--- src/rtl/load_store_unit.sv ---
// MEM-stage sequencer: splits RV32 loads/stores into byte accesses on an 8-bit memory, little-endian.
// Byte i is driven in cycle i+1 after accept, done pulses in cycle N+1; stall_o holds the pipeline until then.
module load_store_unit #(
  parameter int ADDR_W           = 8,
  parameter int XLEN             = 32,
  parameter bit ALLOW_MISALIGNED = 1'b0
) (
  input  logic              clk_i,
  input  logic              rst_ni,
  input  logic              req_valid_i,
  output logic              req_ready_o,
  input  logic              is_store_i,
  input  logic [2:0]        funct3_i,
  input  logic [ADDR_W-1:0] addr_i,
  input  logic [XLEN-1:0]   wdata_i,
  output logic              stall_o,
  output logic              done_o,
  output logic [XLEN-1:0]   rdata_o,
  output logic              err_o,
  output logic              mem_we_o,
  output logic [ADDR_W-1:0] mem_addr_o,
  output logic [7:0]        mem_wdata_o,
  input  logic [7:0]        mem_rdata_i
);

  typedef enum logic [1:0] {S_IDLE, S_ACCESS, S_DONE} state_t;

  state_t              state_q, state_d;
  logic [1:0]          cnt_q, cnt_d;
  logic                is_store_q, is_store_d;
  logic [2:0]          funct3_q, funct3_d;
  logic [ADDR_W-1:0]   addr_q, addr_d;
  logic [XLEN-1:0]     wdata_q, wdata_d;
  logic [XLEN-1:0]     asm_q, asm_d;
  logic [XLEN-1:0]     rdata_q, rdata_d;
  logic                err_q, err_d;

  logic                req_illegal;
  logic                req_misaligned;
  logic [1:0]          last_cnt;

  function automatic logic [XLEN-1:0] load_ext(input logic [XLEN-1:0] w, input logic [2:0] f3);
    case (f3[1:0])
      2'd0:    return {{(XLEN-8){~f3[2] & w[7]}}, w[7:0]};
      2'd1:    return {{(XLEN-16){~f3[2] & w[15]}}, w[15:0]};
      default: return w;
    endcase
  endfunction

  // Size 3 is never legal; stores have no unsigned form; loads have no unsigned word.
  assign req_illegal = (funct3_i[1:0] == 2'd3)
                     || (is_store_i && funct3_i[2])
                     || (!is_store_i && funct3_i[2] && (funct3_i[1:0] == 2'd2));

  assign req_misaligned = ((funct3_i[1:0] == 2'd1) && addr_i[0])
                        || ((funct3_i[1:0] == 2'd2) && (addr_i[1:0] != 2'd0));

  assign last_cnt = (funct3_q[1:0] == 2'd2) ? 2'd3 : {1'b0, funct3_q[0]};

  always_comb begin
    state_d     = state_q;
    cnt_d       = cnt_q;
    is_store_d  = is_store_q;
    funct3_d    = funct3_q;
    addr_d      = addr_q;
    wdata_d     = wdata_q;
    asm_d       = asm_q;
    rdata_d     = rdata_q;
    err_d       = err_q;
    req_ready_o = 1'b0;
    done_o      = 1'b0;
    mem_we_o    = 1'b0;
    mem_addr_o  = '0;
    mem_wdata_o = '0;

    case (state_q)
      S_IDLE: begin
        req_ready_o = 1'b1;
        if (req_valid_i) begin
          is_store_d = is_store_i;
          funct3_d   = funct3_i;
          addr_d     = addr_i;
          wdata_d    = wdata_i;
          asm_d      = '0;
          rdata_d    = '0;
          err_d      = 1'b0;
          cnt_d      = 2'd0;
          if (req_illegal || (req_misaligned && !ALLOW_MISALIGNED)) begin
            state_d = S_DONE;
            err_d   = 1'b1;
          end else begin
            state_d = S_ACCESS;
          end
        end
      end

      S_ACCESS: begin
        mem_addr_o = addr_q + ADDR_W'(cnt_q);
        if (is_store_q) begin
          mem_we_o    = 1'b1;
          mem_wdata_o = wdata_q[{cnt_q, 3'b000} +: 8];
        end else begin
          asm_d[{cnt_q, 3'b000} +: 8] = mem_rdata_i;
        end
        if (cnt_q == last_cnt) begin
          state_d = S_DONE;
          rdata_d = is_store_q ? '0 : load_ext(asm_d, funct3_q);
        end else begin
          cnt_d = cnt_q + 2'd1;
        end
      end

      S_DONE: begin
        done_o  = 1'b1;
        state_d = S_IDLE;
      end

      default: state_d = S_IDLE;
    endcase
  end

  always_ff @(posedge clk_i) begin
    if (!rst_ni) begin
      state_q    <= S_IDLE;
      cnt_q      <= 2'd0;
      is_store_q <= 1'b0;
      funct3_q   <= 3'd0;
      addr_q     <= '0;
      wdata_q    <= '0;
      asm_q      <= '0;
      rdata_q    <= '0;
      err_q      <= 1'b0;
    end else begin
      state_q    <= state_d;
      cnt_q      <= cnt_d;
      is_store_q <= is_store_d;
      funct3_q   <= funct3_d;
      addr_q     <= addr_d;
      wdata_q    <= wdata_d;
      asm_q      <= asm_d;
      rdata_q    <= rdata_d;
      err_q      <= err_d;
    end
  end

  assign stall_o = ~req_ready_o;
  assign rdata_o = rdata_q;
  assign err_o   = err_q;

endmodule
--- config.mk ---
export PLATFORM = asap7
export DESIGN_NAME = load_store_unit
export DESIGN_NICKNAME = d
export VERILOG_FILES = /design/src/rtl/load_store_unit.sv
export SDC_FILE = /design/constraint.sdc
export NUM_CORES = 1
export LEC_CHECK = 0
export ABC_AREA = 1
export BUFFER_PORTS_ARGS = -buffer_cell BUFx2_ASAP7_75t_R
export CORE_MARGIN = 2
export CORE_UTILIZATION = 55
export CORNER = BC
export CTS_BUF_LIST = BUFx4_ASAP7_75t_R
export DETAILED_ROUTE_END_ITERATION = 10
export PLACE_DENSITY = 0.77
export SLEW_MARGIN = 20
export SYNTH_ARGS = -nofsm -noshare
export SYNTH_HDL_FRONTEND = slang
export SYNTH_SLANG_ARGS = --single-unit
--- constraint.sdc ---
# times in ps, capacitances in fF
create_clock -name clk_i -period 641 [get_ports clk_i]
set_clock_uncertainty 15 [all_clocks]
set_input_delay 32.05 -clock clk_i [delete_from_list [all_inputs] [get_ports clk_i]]
set_output_delay 32.05 -clock clk_i [all_outputs]
set_load 10 [all_outputs]
==> results of run 1 <==
## through the flow
| step | instances | total power (uW) | instance area (um2) | worst slack, ps | util |
|---|---|---|---|---|---|
| CTS | 1037 | 619 | 107 | 231 | 0.685 |
| finish | 1047 | 622 | 108 | 213 | 0.693 |
| detailed placement | 885 | 424 | 95.0 | 239 | 0.611 |
| global route | 1047 | 637 | 108 | 206 | 0.693 |
| floorplan | 725 | 406 | 87.7 | 386 | - |
| global placement | 883 | 422 | 94.6 | 242 | 0.608 |
## final timing paths
kind | to | cells after the start | slack [ps] | startpoint
worst max register to register | addr_q[5]$_SDFFE_PN0P_ | 6 | 213 | state_q[1]$_SDFFE_PN0P_
worst min register to register | err_o$_SDFFE_PN0P_ | 1 | 27 | err_o$_SDFFE_PN0P_
worst min-delay path | addr_q[0]$_SDFFE_PN0P_ | 4 | 3 | addr_i[0]
worst max-delay path | addr_q[5]$_SDFFE_PN0P_ | 6 | 213 | state_q[1]$_SDFFE_PN0P_
## timing repair
| action | CTS | global route |
|---|---|---|
| hold buffers | 120 | 8 |
| setup endpoints to repair | 0 | 0 |
| gates resized for setup | 0 | 0 |
| setup buffers | 0 | 0 |
| hold endpoints to repair | 45 | 8 |
## kinds of logic after synthesis
family          share of synthesized area
fa+ha+maj                         0.00233
buf+inv                             0.105
flops                               0.376
simple gates                        0.180
compound gates                      0.337
## sequential cells by signal, indices dropped and copies added, names as in the netlist
register	flops
addr_q	8
asm_q	32
cnt_q	2
err_o	1
funct3_q	3
is_store_q	1
rdata_o	32
state_q	2
wdata_q	32
## routing by layer
layer	up-vias	share of wire	GRT usage
M1	2783	-	-
M2	3759	0.35	0.182
M3	423	0.51	0.187
M4	84	0.096	0.0335
M5	0	0.040	0.0255
M6	0	0	0
M7	-	0	0
## where the power goes
part           switching (uW)  internal [uW]  leakage (uW)
sequential               9.36            283        0.0184
combinational            82.5           62.0        0.0482
clock                     107           78.0       0.00198
total                     199            423        0.0686
## layout by cell type (no fill, tap or decap), types with 2 or more instances in the layout
master      n
DFFHQNx1  113
AND3x1     24
INVx1     114
BUFx4      19
AND2x2     44
OA21x2    129
BUFx10      2
INVx4       3
INVx3       5
NOR2x1     60
AOI21x1    38
BUFx2     235
NOR2x2      4
INVx2      11
AO22x1     16
BUFx3       2
NAND2x1    43
AO21x1     30
OAI21x1    39
AOI211x1    2
AOI22x1    15
BUFx16f     2
## cell usage after synthesis (2+ instances only)
library cell and count:
OA21x2 129, INVx1 114, DFFHQNx1 113, NOR2x1 60, AND2x2 44, NAND2x1 43, OAI21x1 39, AOI21x1 38
BUFx2 36, AO21x1 30, AND3x1 24, AO22x1 16, AOI22x1 15, BUFx6f 5, NOR2x2 4, INVx2 3
AOI211x1 2, INVx3 2
## critical path, delay by kind of cell (launching register included)
| kind | cells | cell delay [ps] |
|---|---|---|
| compound gates | 2 | 33 |
| flops | 1 | 63 |
| buf+inv | 3 | 175 |
| simple gates | 1 | 117 |
## cell type report
class                      count  area share
clock inverter                13     0.00798
inverter                     121      0.0510
timing repair buffer         241       0.170
tap                           92      0.0249
multi-input combinational    448       0.422
clock buffer                  19      0.0180
sequential                   113       0.306
==> run_results.csv, run 1 <==
group,metric,value,unit
timing,setup_viol,0,
synth,synth_top_area_frac,0.376,
timing,max_slew.worst_pin.slew,223,ps
synth,yosysTopAreaCell,"DFFHQNx1",
setup_path,worstPathMaxFanout,44,
clock_tree,cts.sinks,113,
timing,fin_crit_sh,0.667,
cells_and_area,drive_gt1_frac,0.481,
synth,synth_area_per_cell,0.121,um2
cells_and_area,regArea,33.0,um2
cells_and_area,diodes,0,
setup_path,path_class,"reg2reg",
grt,grt_pass1_wl,3.23,mm
outcome,run_status,"finished clean",
route,drt_drc_violations_left,0,
die,die_width,16.6,um
worst_hold_path,hold_class,"in2reg",
synth,synth_cells,725,
die,fp.coreArea,156,um2
route,dr.pass1.iters,4,
timing,holdWs,3.38,ps
route,drt-wirelength-per-cell,1.96,um
cells_and_area,syn2layout_area_growth,23.0,%
timing,finalSetupTns,0,ps
die,io_pins,108,
power_and_ir_drop,leakagePower,0.0686,uW
job,cap_viol_max_count,0,
synth,postSynth.asyncResetShare,0,
placement,gp_congestion,0.564,
grt,grt_pass1_vias,6605,
clock_tree,tritoncts,"done",
die,num_rows,46,
timing,fmax,2340,MHz
route,vias,7049,
synth,netlist_top_cells_area,"DFFHQNx1 38%, OA21x2 15%, NOR2x1 6.0%",
synth,ys_types,26,
setup_path,start_kind,"register",
cells_and_area,finalNetCount,998,
clock_tree,clockRootBuffer,"BUFx4",
timing,drv_slew,0,
route,viasPerCell,6.73,
setup_path,arrival,459,ps
clock_tree,cts_buffers,17,
setup_path,critPathCaptureType,"register",
power_and_ir_drop,peakVddDrop,2.55,mV
timing,period_needed,428,ps
clock_tree,htreeDepth,4,
clock_tree,clk_latency,54,ps
timing,max-slew-margin-rel,0.303,
setup_path,slowest_stage,"AND3x1",
route,wl_m3,1.05,mm
die,start_util,0.563,
timing,hold_viol_final,0,
synth,synth_top_flop_cell,"DFFHQNx1",
setup_path,crit_required,673,ps
die,die-area,276,um2
cells_and_area,multiInputGateArea,45.5,um2
route,drt-m2-wl,721,um
synth,synth_seq_area_share,0.376,
clock_tree,cts_buffer_depth,2,
route,ant_nets,0,
placement,dp_hpwl,1.37,mm
grt,grt_max_degree,83,
grt,grtUsageTotal,0.0887,
die,die_height,16.6,um
route,route.m4.wl,197,um
setup_path,cpPeakStageDelay,117,ps
placement,portBuffers,107,
synth,ys_ff_latch,113,
synth,synth_area,87.7,um2
synth,synthesis.nets,781,
route,drtIter0Drc,102,
route,finalWirelength,2.06,mm
grt,overflow,0,
timing,grt_setup_unrepaired,"false",
synth,yosysWarnings,1,
clock_tree,clk_pin_slew,16,ps
cells_and_area,n_fill_cell,764,
setup_path,crit_chain,"AND3x1 > INVx1 > BUFx3 > AOI21x1 > OA21x2 > BUFx2",
power_and_ir_drop,power_density,5770,nW/um2
(Power assumes the default switching activity.)
==> inputs of run 2 (changes only) <==
Clock period 641 ps to 400 ps, I/O delays scaled along.
==> run 2 against run 1 <==
Cell count increased by 5.1%. Clock-buffer cell count increased by 3. Largest cell class unchanged. Sequential cell count unchanged. Critical path type is now reg2out.
==> run_results.csv, run 2 (same netlist as run 1, synthesis figures left out) <==
group,metric,value,unit
outcome,run_status,"finished clean",
route,route.m4.wl,204,um
die,start_util,0.563,
cells_and_area,finalNonFillerCells,1100,
route,drt-wirelength-per-cell,1.91,um
timing,grt_setup_unrepaired,"false",
setup_path,cp-startpoint,"cnt_q[0]$_SDFFE_PN0P_",
die,io_pins,108,
power_and_ir_drop,comb_power_share,0.244,
power_and_ir_drop,total_power,1010,uW
setup_path,start_kind,"register",
job,cap_viol_max_count,0,
clock_tree,clk_pin_slew,16,ps
setup_path,rrSetupSlack,82,ps
timing,fin_crit_sh,0.823,
die,die_height,16.6,um
placement,dp_hpwl,1.36,mm
timing,finalWorstSetupSlack,70.9,ps
clock_tree,tritoncts,"done",
power_and_ir_drop,seqPwrFrac,0.462,
route,viasPerCell,6.66,
grt,grt_max_degree,82,
route,vias,7321,
worst_hold_path,holdPathStages,5,
route,wl_m3,1.09,mm
placement,portBuffers,107,
setup_path,critPathCaptureType,"output port",
power_and_ir_drop,leakagePower,0.0702,uW
setup_path,slowest_stage,"DFFHQNx1",
cells_and_area,final_common_cell,"BUFx2",
timing,fmax,3040,MHz
setup_path,regToRegEndpoint,"rdata_o[13]$_SDFFE_PN0P_",
power_and_ir_drop,intPower,700,uW
power_and_ir_drop,peakVddDrop,3.40,mV
clock_tree,cts.sinks,113,
route,drt_drc_violations_left,0,
route,finalWirelength,2.11,mm
placement,dp_worst_setup_slack,94.4,ps
route,drt-m2-wl,724,um
clock_tree,clockRootBuffer,"BUFx4",
clock_tree,cts_buffer_depth,2,
route,ant_nets,0,
cells_and_area,diodes,0,
grt,grt_pass1_vias,6975,
timing,max_slew.worst_pin.slew,194,ps
power_and_ir_drop,p_sw_frac,0.307,
route,dr.pass1.iters,4,
grt,grt_pass1_wl,3.36,mm
timing,finalSetupTns,0,ps
setup_path,worstRegToRegCells,8,
setup_path,worst-path-buf-inv,3,
setup_path,crit_family,"simple AND/OR/NAND/NOR gates",
die,num_rows,46,
timing,period_needed,329,ps
setup_path,crit_required,365,ps
setup_path,cpMostUsedCell,"NAND2x1",
route,drtIter0Drc,132,
placement,dp_cells,888,
grt,overflow,0,
placement,gp_congestion,0.582,
die,die-area,276,um2
clock_tree,clk_latency,55,ps
cells_and_area,layout_common_cells,"289 x BUFx2, 129 x OA21x2, 114 x INVx1",
setup_path,crit_chain,"INVx2 > NAND2x1 > FAx1 > AND3x1 > NAND2x1 > NOR2x1 > INVx1 > NAND2x1 > AND3x1 > BUFx2",
clock_tree,cts_buffers,17,
cells_and_area,n_fill_cell,739,
die,fp.coreArea,156,um2
die,die_width,16.6,um
cells_and_area,finalNetCount,1053,
setup_path,worstPathMaxFanout,8,
setup_path,arrival,294,ps
power_and_ir_drop,clkPwrFrac,0.294,
grt,grtUsageTotal,0.0920,
setup_path,cpPeakStageDelay,59,ps
clock_tree,htreeDepth,4,
setup_path,path_class,"reg2out",
worst_hold_path,hold_class,"in2reg",
power_and_ir_drop,power_density,9090,nW/um2
cells_and_area,drive_gt1_frac,0.508,
timing,max-slew-margin-rel,0.393,
cells_and_area,syn2layout_area_growth,26.7,%
setup_path,crit_cells,10,
timing,hold_viol_final,0,
setup_path,r2r-start,"state_q[1]$_SDFFE_PN0P_",
timing,drv_slew,0,
power_and_ir_drop,switchingPower,310,uW
timing,setup_viol,0,
setup_path,endpoint,"mem_addr_o[6]",
## run 2: changes by cell type in the layout (fill, tap and decap cells not counted)
cell / before / now
BUFx2: 235 / 289
BUFx3: 2 / 7
BUFx4: 19 / 22
INVx3: 5 / 2
BUFx10: 2 / 0
BUFx16f: 2 / 0
INVx2: 11 / 9
## run 2: how the worst min path moves through the flow
stage	to	start	slack (ps)
2_1_floorplan	wdata_q[31]$_SDFFE_PN0P_	wdata_i[31]	11
3_3_place_gp	addr_q[2]$_SDFFE_PN0P_	addr_i[2]	22
6_report	rdata_o[6]$_SDFFE_PN0P_	mem_rdata_i[6]	3
3_5_place_dp	wdata_q[25]$_SDFFE_PN0P_	wdata_i[25]	22
4_1_cts	rdata_o[7]$_SDFFE_PN0P_	mem_rdata_i[7]	0.5
5_1_grt	rdata_o[6]$_SDFFE_PN0P_	mem_rdata_i[6]	0.5
## run 2: metal layers
metal / up-vias / GRT usage / share of wire
M1: 2891 / - / -
M2: 3867 / 0.179 / 0.34
M3: 469 / 0.199 / 0.52
M4: 94 / 0.0372 / 0.097
M5: 0 / 0.0288 / 0.042
M6: 0 / 0 / 0
M7: - / 0 / 0
## run 2: what timing repair did
action | 4_1_cts | 5_1_grt
hold buffers | 181 | 1
hold endpoints to repair | 70 | 1
setup buffers | 0 | 0
resized for setup | 0 | 0
## run 2: through the flow
step	hold slack [ps]	utilization	cell area, um2
CTS	0.504	0.714	111
finish	2.62	0.714	111
floorplan	10.6	-	87.7
global route	0.450	0.714	111
detailed placement	22.2	0.611	95.1
global placement	22.1	0.611	95.1
## run 2: layout make-up
type                    count  area [um2]  share of cell area
well taps                  92        2.68              0.0241
inverters                 121        5.50              0.0495
multi-input cells         448        45.5               0.410
clock buffers              22        2.25              0.0202
flip-flops and latches    113        33.0               0.297
clock inverters             8       0.525             0.00472
repair buffers            296        21.7               0.195
## run 2: power by group through the flow
| stage | registers [uW] | clock network, uW | logic, uW |
|---|---|---|---|
| final | 467 | 297 | 247 |
| after global routing | 467 | 312 | 255 |
| after CTS | 466 | 298 | 242 |
| after detailed placement | 481 | 0 | 196 |
| after global placement | 480 | 0 | 195 |
| after floorplan | 477 | 0 | 173 |
## run 2: tightest hold or removal path, delay by kind of cell
kind	cells	cell delay (ps)
AO/OA/AOI/OAI	2	27
buffers and inverters	2	25
AND/OR/NAND/NOR	1	11
==> inputs of run 3 (changes only) <==
Settings changed: ABC_AREA 1 to 0, PLACE_DENSITY 0.77 to 0.78.
Clock period 400 ps to 330 ps, I/O delays scaled along.
==> run 3 against run 2 <==
Clock power grew 26%. Highest routed layer is now M6. Synthesized area shrank 8.7%. Critical endpoint is now mem_addr_o[7]. First-iteration DRC count grew 87%. Core utilization grew 0.056 points. Wire length shrank 5.8%. Setup slack lost 59 ps.
==> run_results.csv, run 3 <==
group,metric,value,unit
placement,gp_congestion,0.554,
grt,grt_max_degree,56,
placement,dp_hpwl,1.23,mm
outcome,run_status,"finished clean",
worst_hold_path,hp-start,"addr_i[3]",
cells_and_area,finalNetCount,934,
job,cap_viol_max_count,0,
setup_path,start_kind,"register",
setup_path,r2r-start,"state_q[1]$_SDFFE_PN0P_",
grt,grtUsageTotal,0.0923,
timing,grt_setup_unrepaired,"false",
power_and_ir_drop,power_density,11800,nW/um2
synth,ys_ff_latch,113,
route,vias,6913,
timing,max-slew-margin-rel,0.630,
synth,postSynth.asyncResetShare,0,
cells_and_area,fin_util,0.715,
synth,ys_types,28,
cells_and_area,layout_common_cells,"267 x BUFx2, 113 x DFFHQNx1, 84 x INVx1",
die,num_rows,44,
power_and_ir_drop,total_power,1200,uW
die,io_pins,108,
setup_path,critPathCaptureType,"output port",
die,die_height,16.1,um
synth,synth_area_per_cell,0.126,um2
route,drt_drc_violations_left,0,
cells_and_area,syn2layout_area_growth,27.1,%
route,dr.pass1.iters,4,
clock_tree,clk_latency,54,ps
timing,hold_viol_final,0,
cells_and_area,diodes,0,
clock_tree,clockRootBuffer,"BUFx4",
clock_tree,cts_buffers,17,
timing,period_needed,319,ps
grt,grt_pass1_wl,3.15,mm
synth,synth_seq_area_share,0.412,
route,ant_nets,0,
setup_path,crit_required,299,ps
synth,netlist_top_cells_area,"DFFHQNx1 41%, OA211x2 11%, NAND2x1 7.0%",
synth,synthesis.nets,692,
grt,grt_pass1_vias,6283,
timing,max_slew.worst_pin.slew,119,ps
route,drt-m2-wl,688,um
cells_and_area,drive_gt1_frac,0.538,
setup_path,worstPathMaxFanout,4,
die,start_util,0.562,
route,viasPerCell,7.06,
timing,finalWorstSetupSlack,11.5,ps
route,wl_m3,985,um
route,drtIter0Drc,247,
placement,dpl_cell_area,87.0,um2
route,finalWirelength,1.98,mm
route,route.m4.wl,250,um
clock_tree,htreeDepth,4,
setup_path,path_class,"reg2out",
timing,finalSetupTns,0,ps
setup_path,cp-startpoint,"addr_q[0]$_SDFFE_PN0P_",
power_and_ir_drop,peakVddDrop,3.06,mV
clock_tree,cts_buffer_depth,2,
power_and_ir_drop,leakagePower,0.0654,uW
synth,synth_top_area_frac,0.412,
die,die-area,258,um2
cells_and_area,final_cell_area,102,um2
worst_hold_path,hold_class,"in2reg",
synth,yosysTopAreaCell,"DFFHQNx1",
clock_tree,clk_pin_slew,17,ps
timing,setup_viol,0,
timing,drv_slew,0,
synth,synth.most_common_cell,"DFFHQNx1",
timing,fin_crit_sh,0.965,
die,die_width,16.1,um
synth,yosysWarnings,1,
clock_tree,cts.sinks,113,
setup_path,arrival,287,ps
clock_tree,tritoncts,"done",
synth,synth_cells,636,
grt,overflow,0,
synth,synth_area,80.1,um2
die,fp.coreArea,142,um2
route,drt-wirelength-per-cell,2.03,um
placement,portBuffers,107,
placement,dp_worst_setup_slack,60.2,ps
cells_and_area,final_common_cell,"BUFx2",
timing,fmax,3140,MHz
synth,synth_top_flop_cell,"DFFHQNx1",
synth,synthTopCellsByCount,"113 x DFFHQNx1, 84 x INVx1, 75 x OA211x2",
run 3: metrics by stage:
step	hold WS [ps]	cells
global route	0.00135	979
CTS	0.0773	966
floorplan	12.6	636
global placement	23.9	785
finish	1.98	979
detailed placement	24.1	785
run 3: kinds of logic after synthesis:
| logic type | Yosys count | share of synthesized area |
|---|---|---|
| compound gates | 211 | 0.294 |
| xor+xnor | 2 | 0.00401 |
| fa+ha+maj | 1 | 0.00255 |
| buf+inv | 139 | 0.101 |
| flops | 113 | 0.412 |
| simple gates | 170 | 0.187 |
run 3: worst max-delay path, stage by stage (launching register included):
cell      delay (ps)
DFFHQNx1          42
OR2x2             21
FAx1              21
INVx1             18
OR4x1             37
OR3x1             27
XOR2x2            25
AND2x2            14
BUFx2             25
run 3: path summary, 6_finish.rpt:
path                               to  slack (ps)  depth (start not counted)
max                     mem_addr_o[7]          11                          8
min            addr_q[3]$_SDFFE_PN0P_           2                          5
max reg2reg  wdata_q[18]$_SDFFE_PN0P_          45                          6
min reg2reg   rdata_o[8]$_SDFFE_PN0P_          29                          2
run 3: where the power goes:
group | internal, uW | leakage [uW] | switching [uW]
Clock | 152 | 0.00215 | 222
Sequential | 549 | 0.0184 | 20.7
Combinational | 125 | 0.0449 | 128
run 3: final cells by class:
cell class              count  area, um2
clock buffers              18       1.84
clock inverters            14       1.11
fillers                   629       40.6
inverters                  84       3.67
multi-input cells         384       39.1
flip-flops and latches    113       33.0
well taps                  88       2.57
repair buffers            278       20.5
run 3: what timing repair did:
item                                   4_1_cts  5_1_grt
endpoints found under the hold margin       92       11
setup buffers                                0        2
setup endpoints to repair                    0        1
gates resized for setup                      0        0
hold buffers                               149       11
run 3: metal layers:
metal / vias to the layer above / share of wire / track usage
M7: - / 0 / 0
M6: 0 / 0.00050 / 0
M5: 3 / 0.029 / 0.0262
M4: 66 / 0.13 / 0.0412
M3: 502 / 0.50 / 0.190
M2: 3657 / 0.35 / 0.190
M1: 2685 / - / -
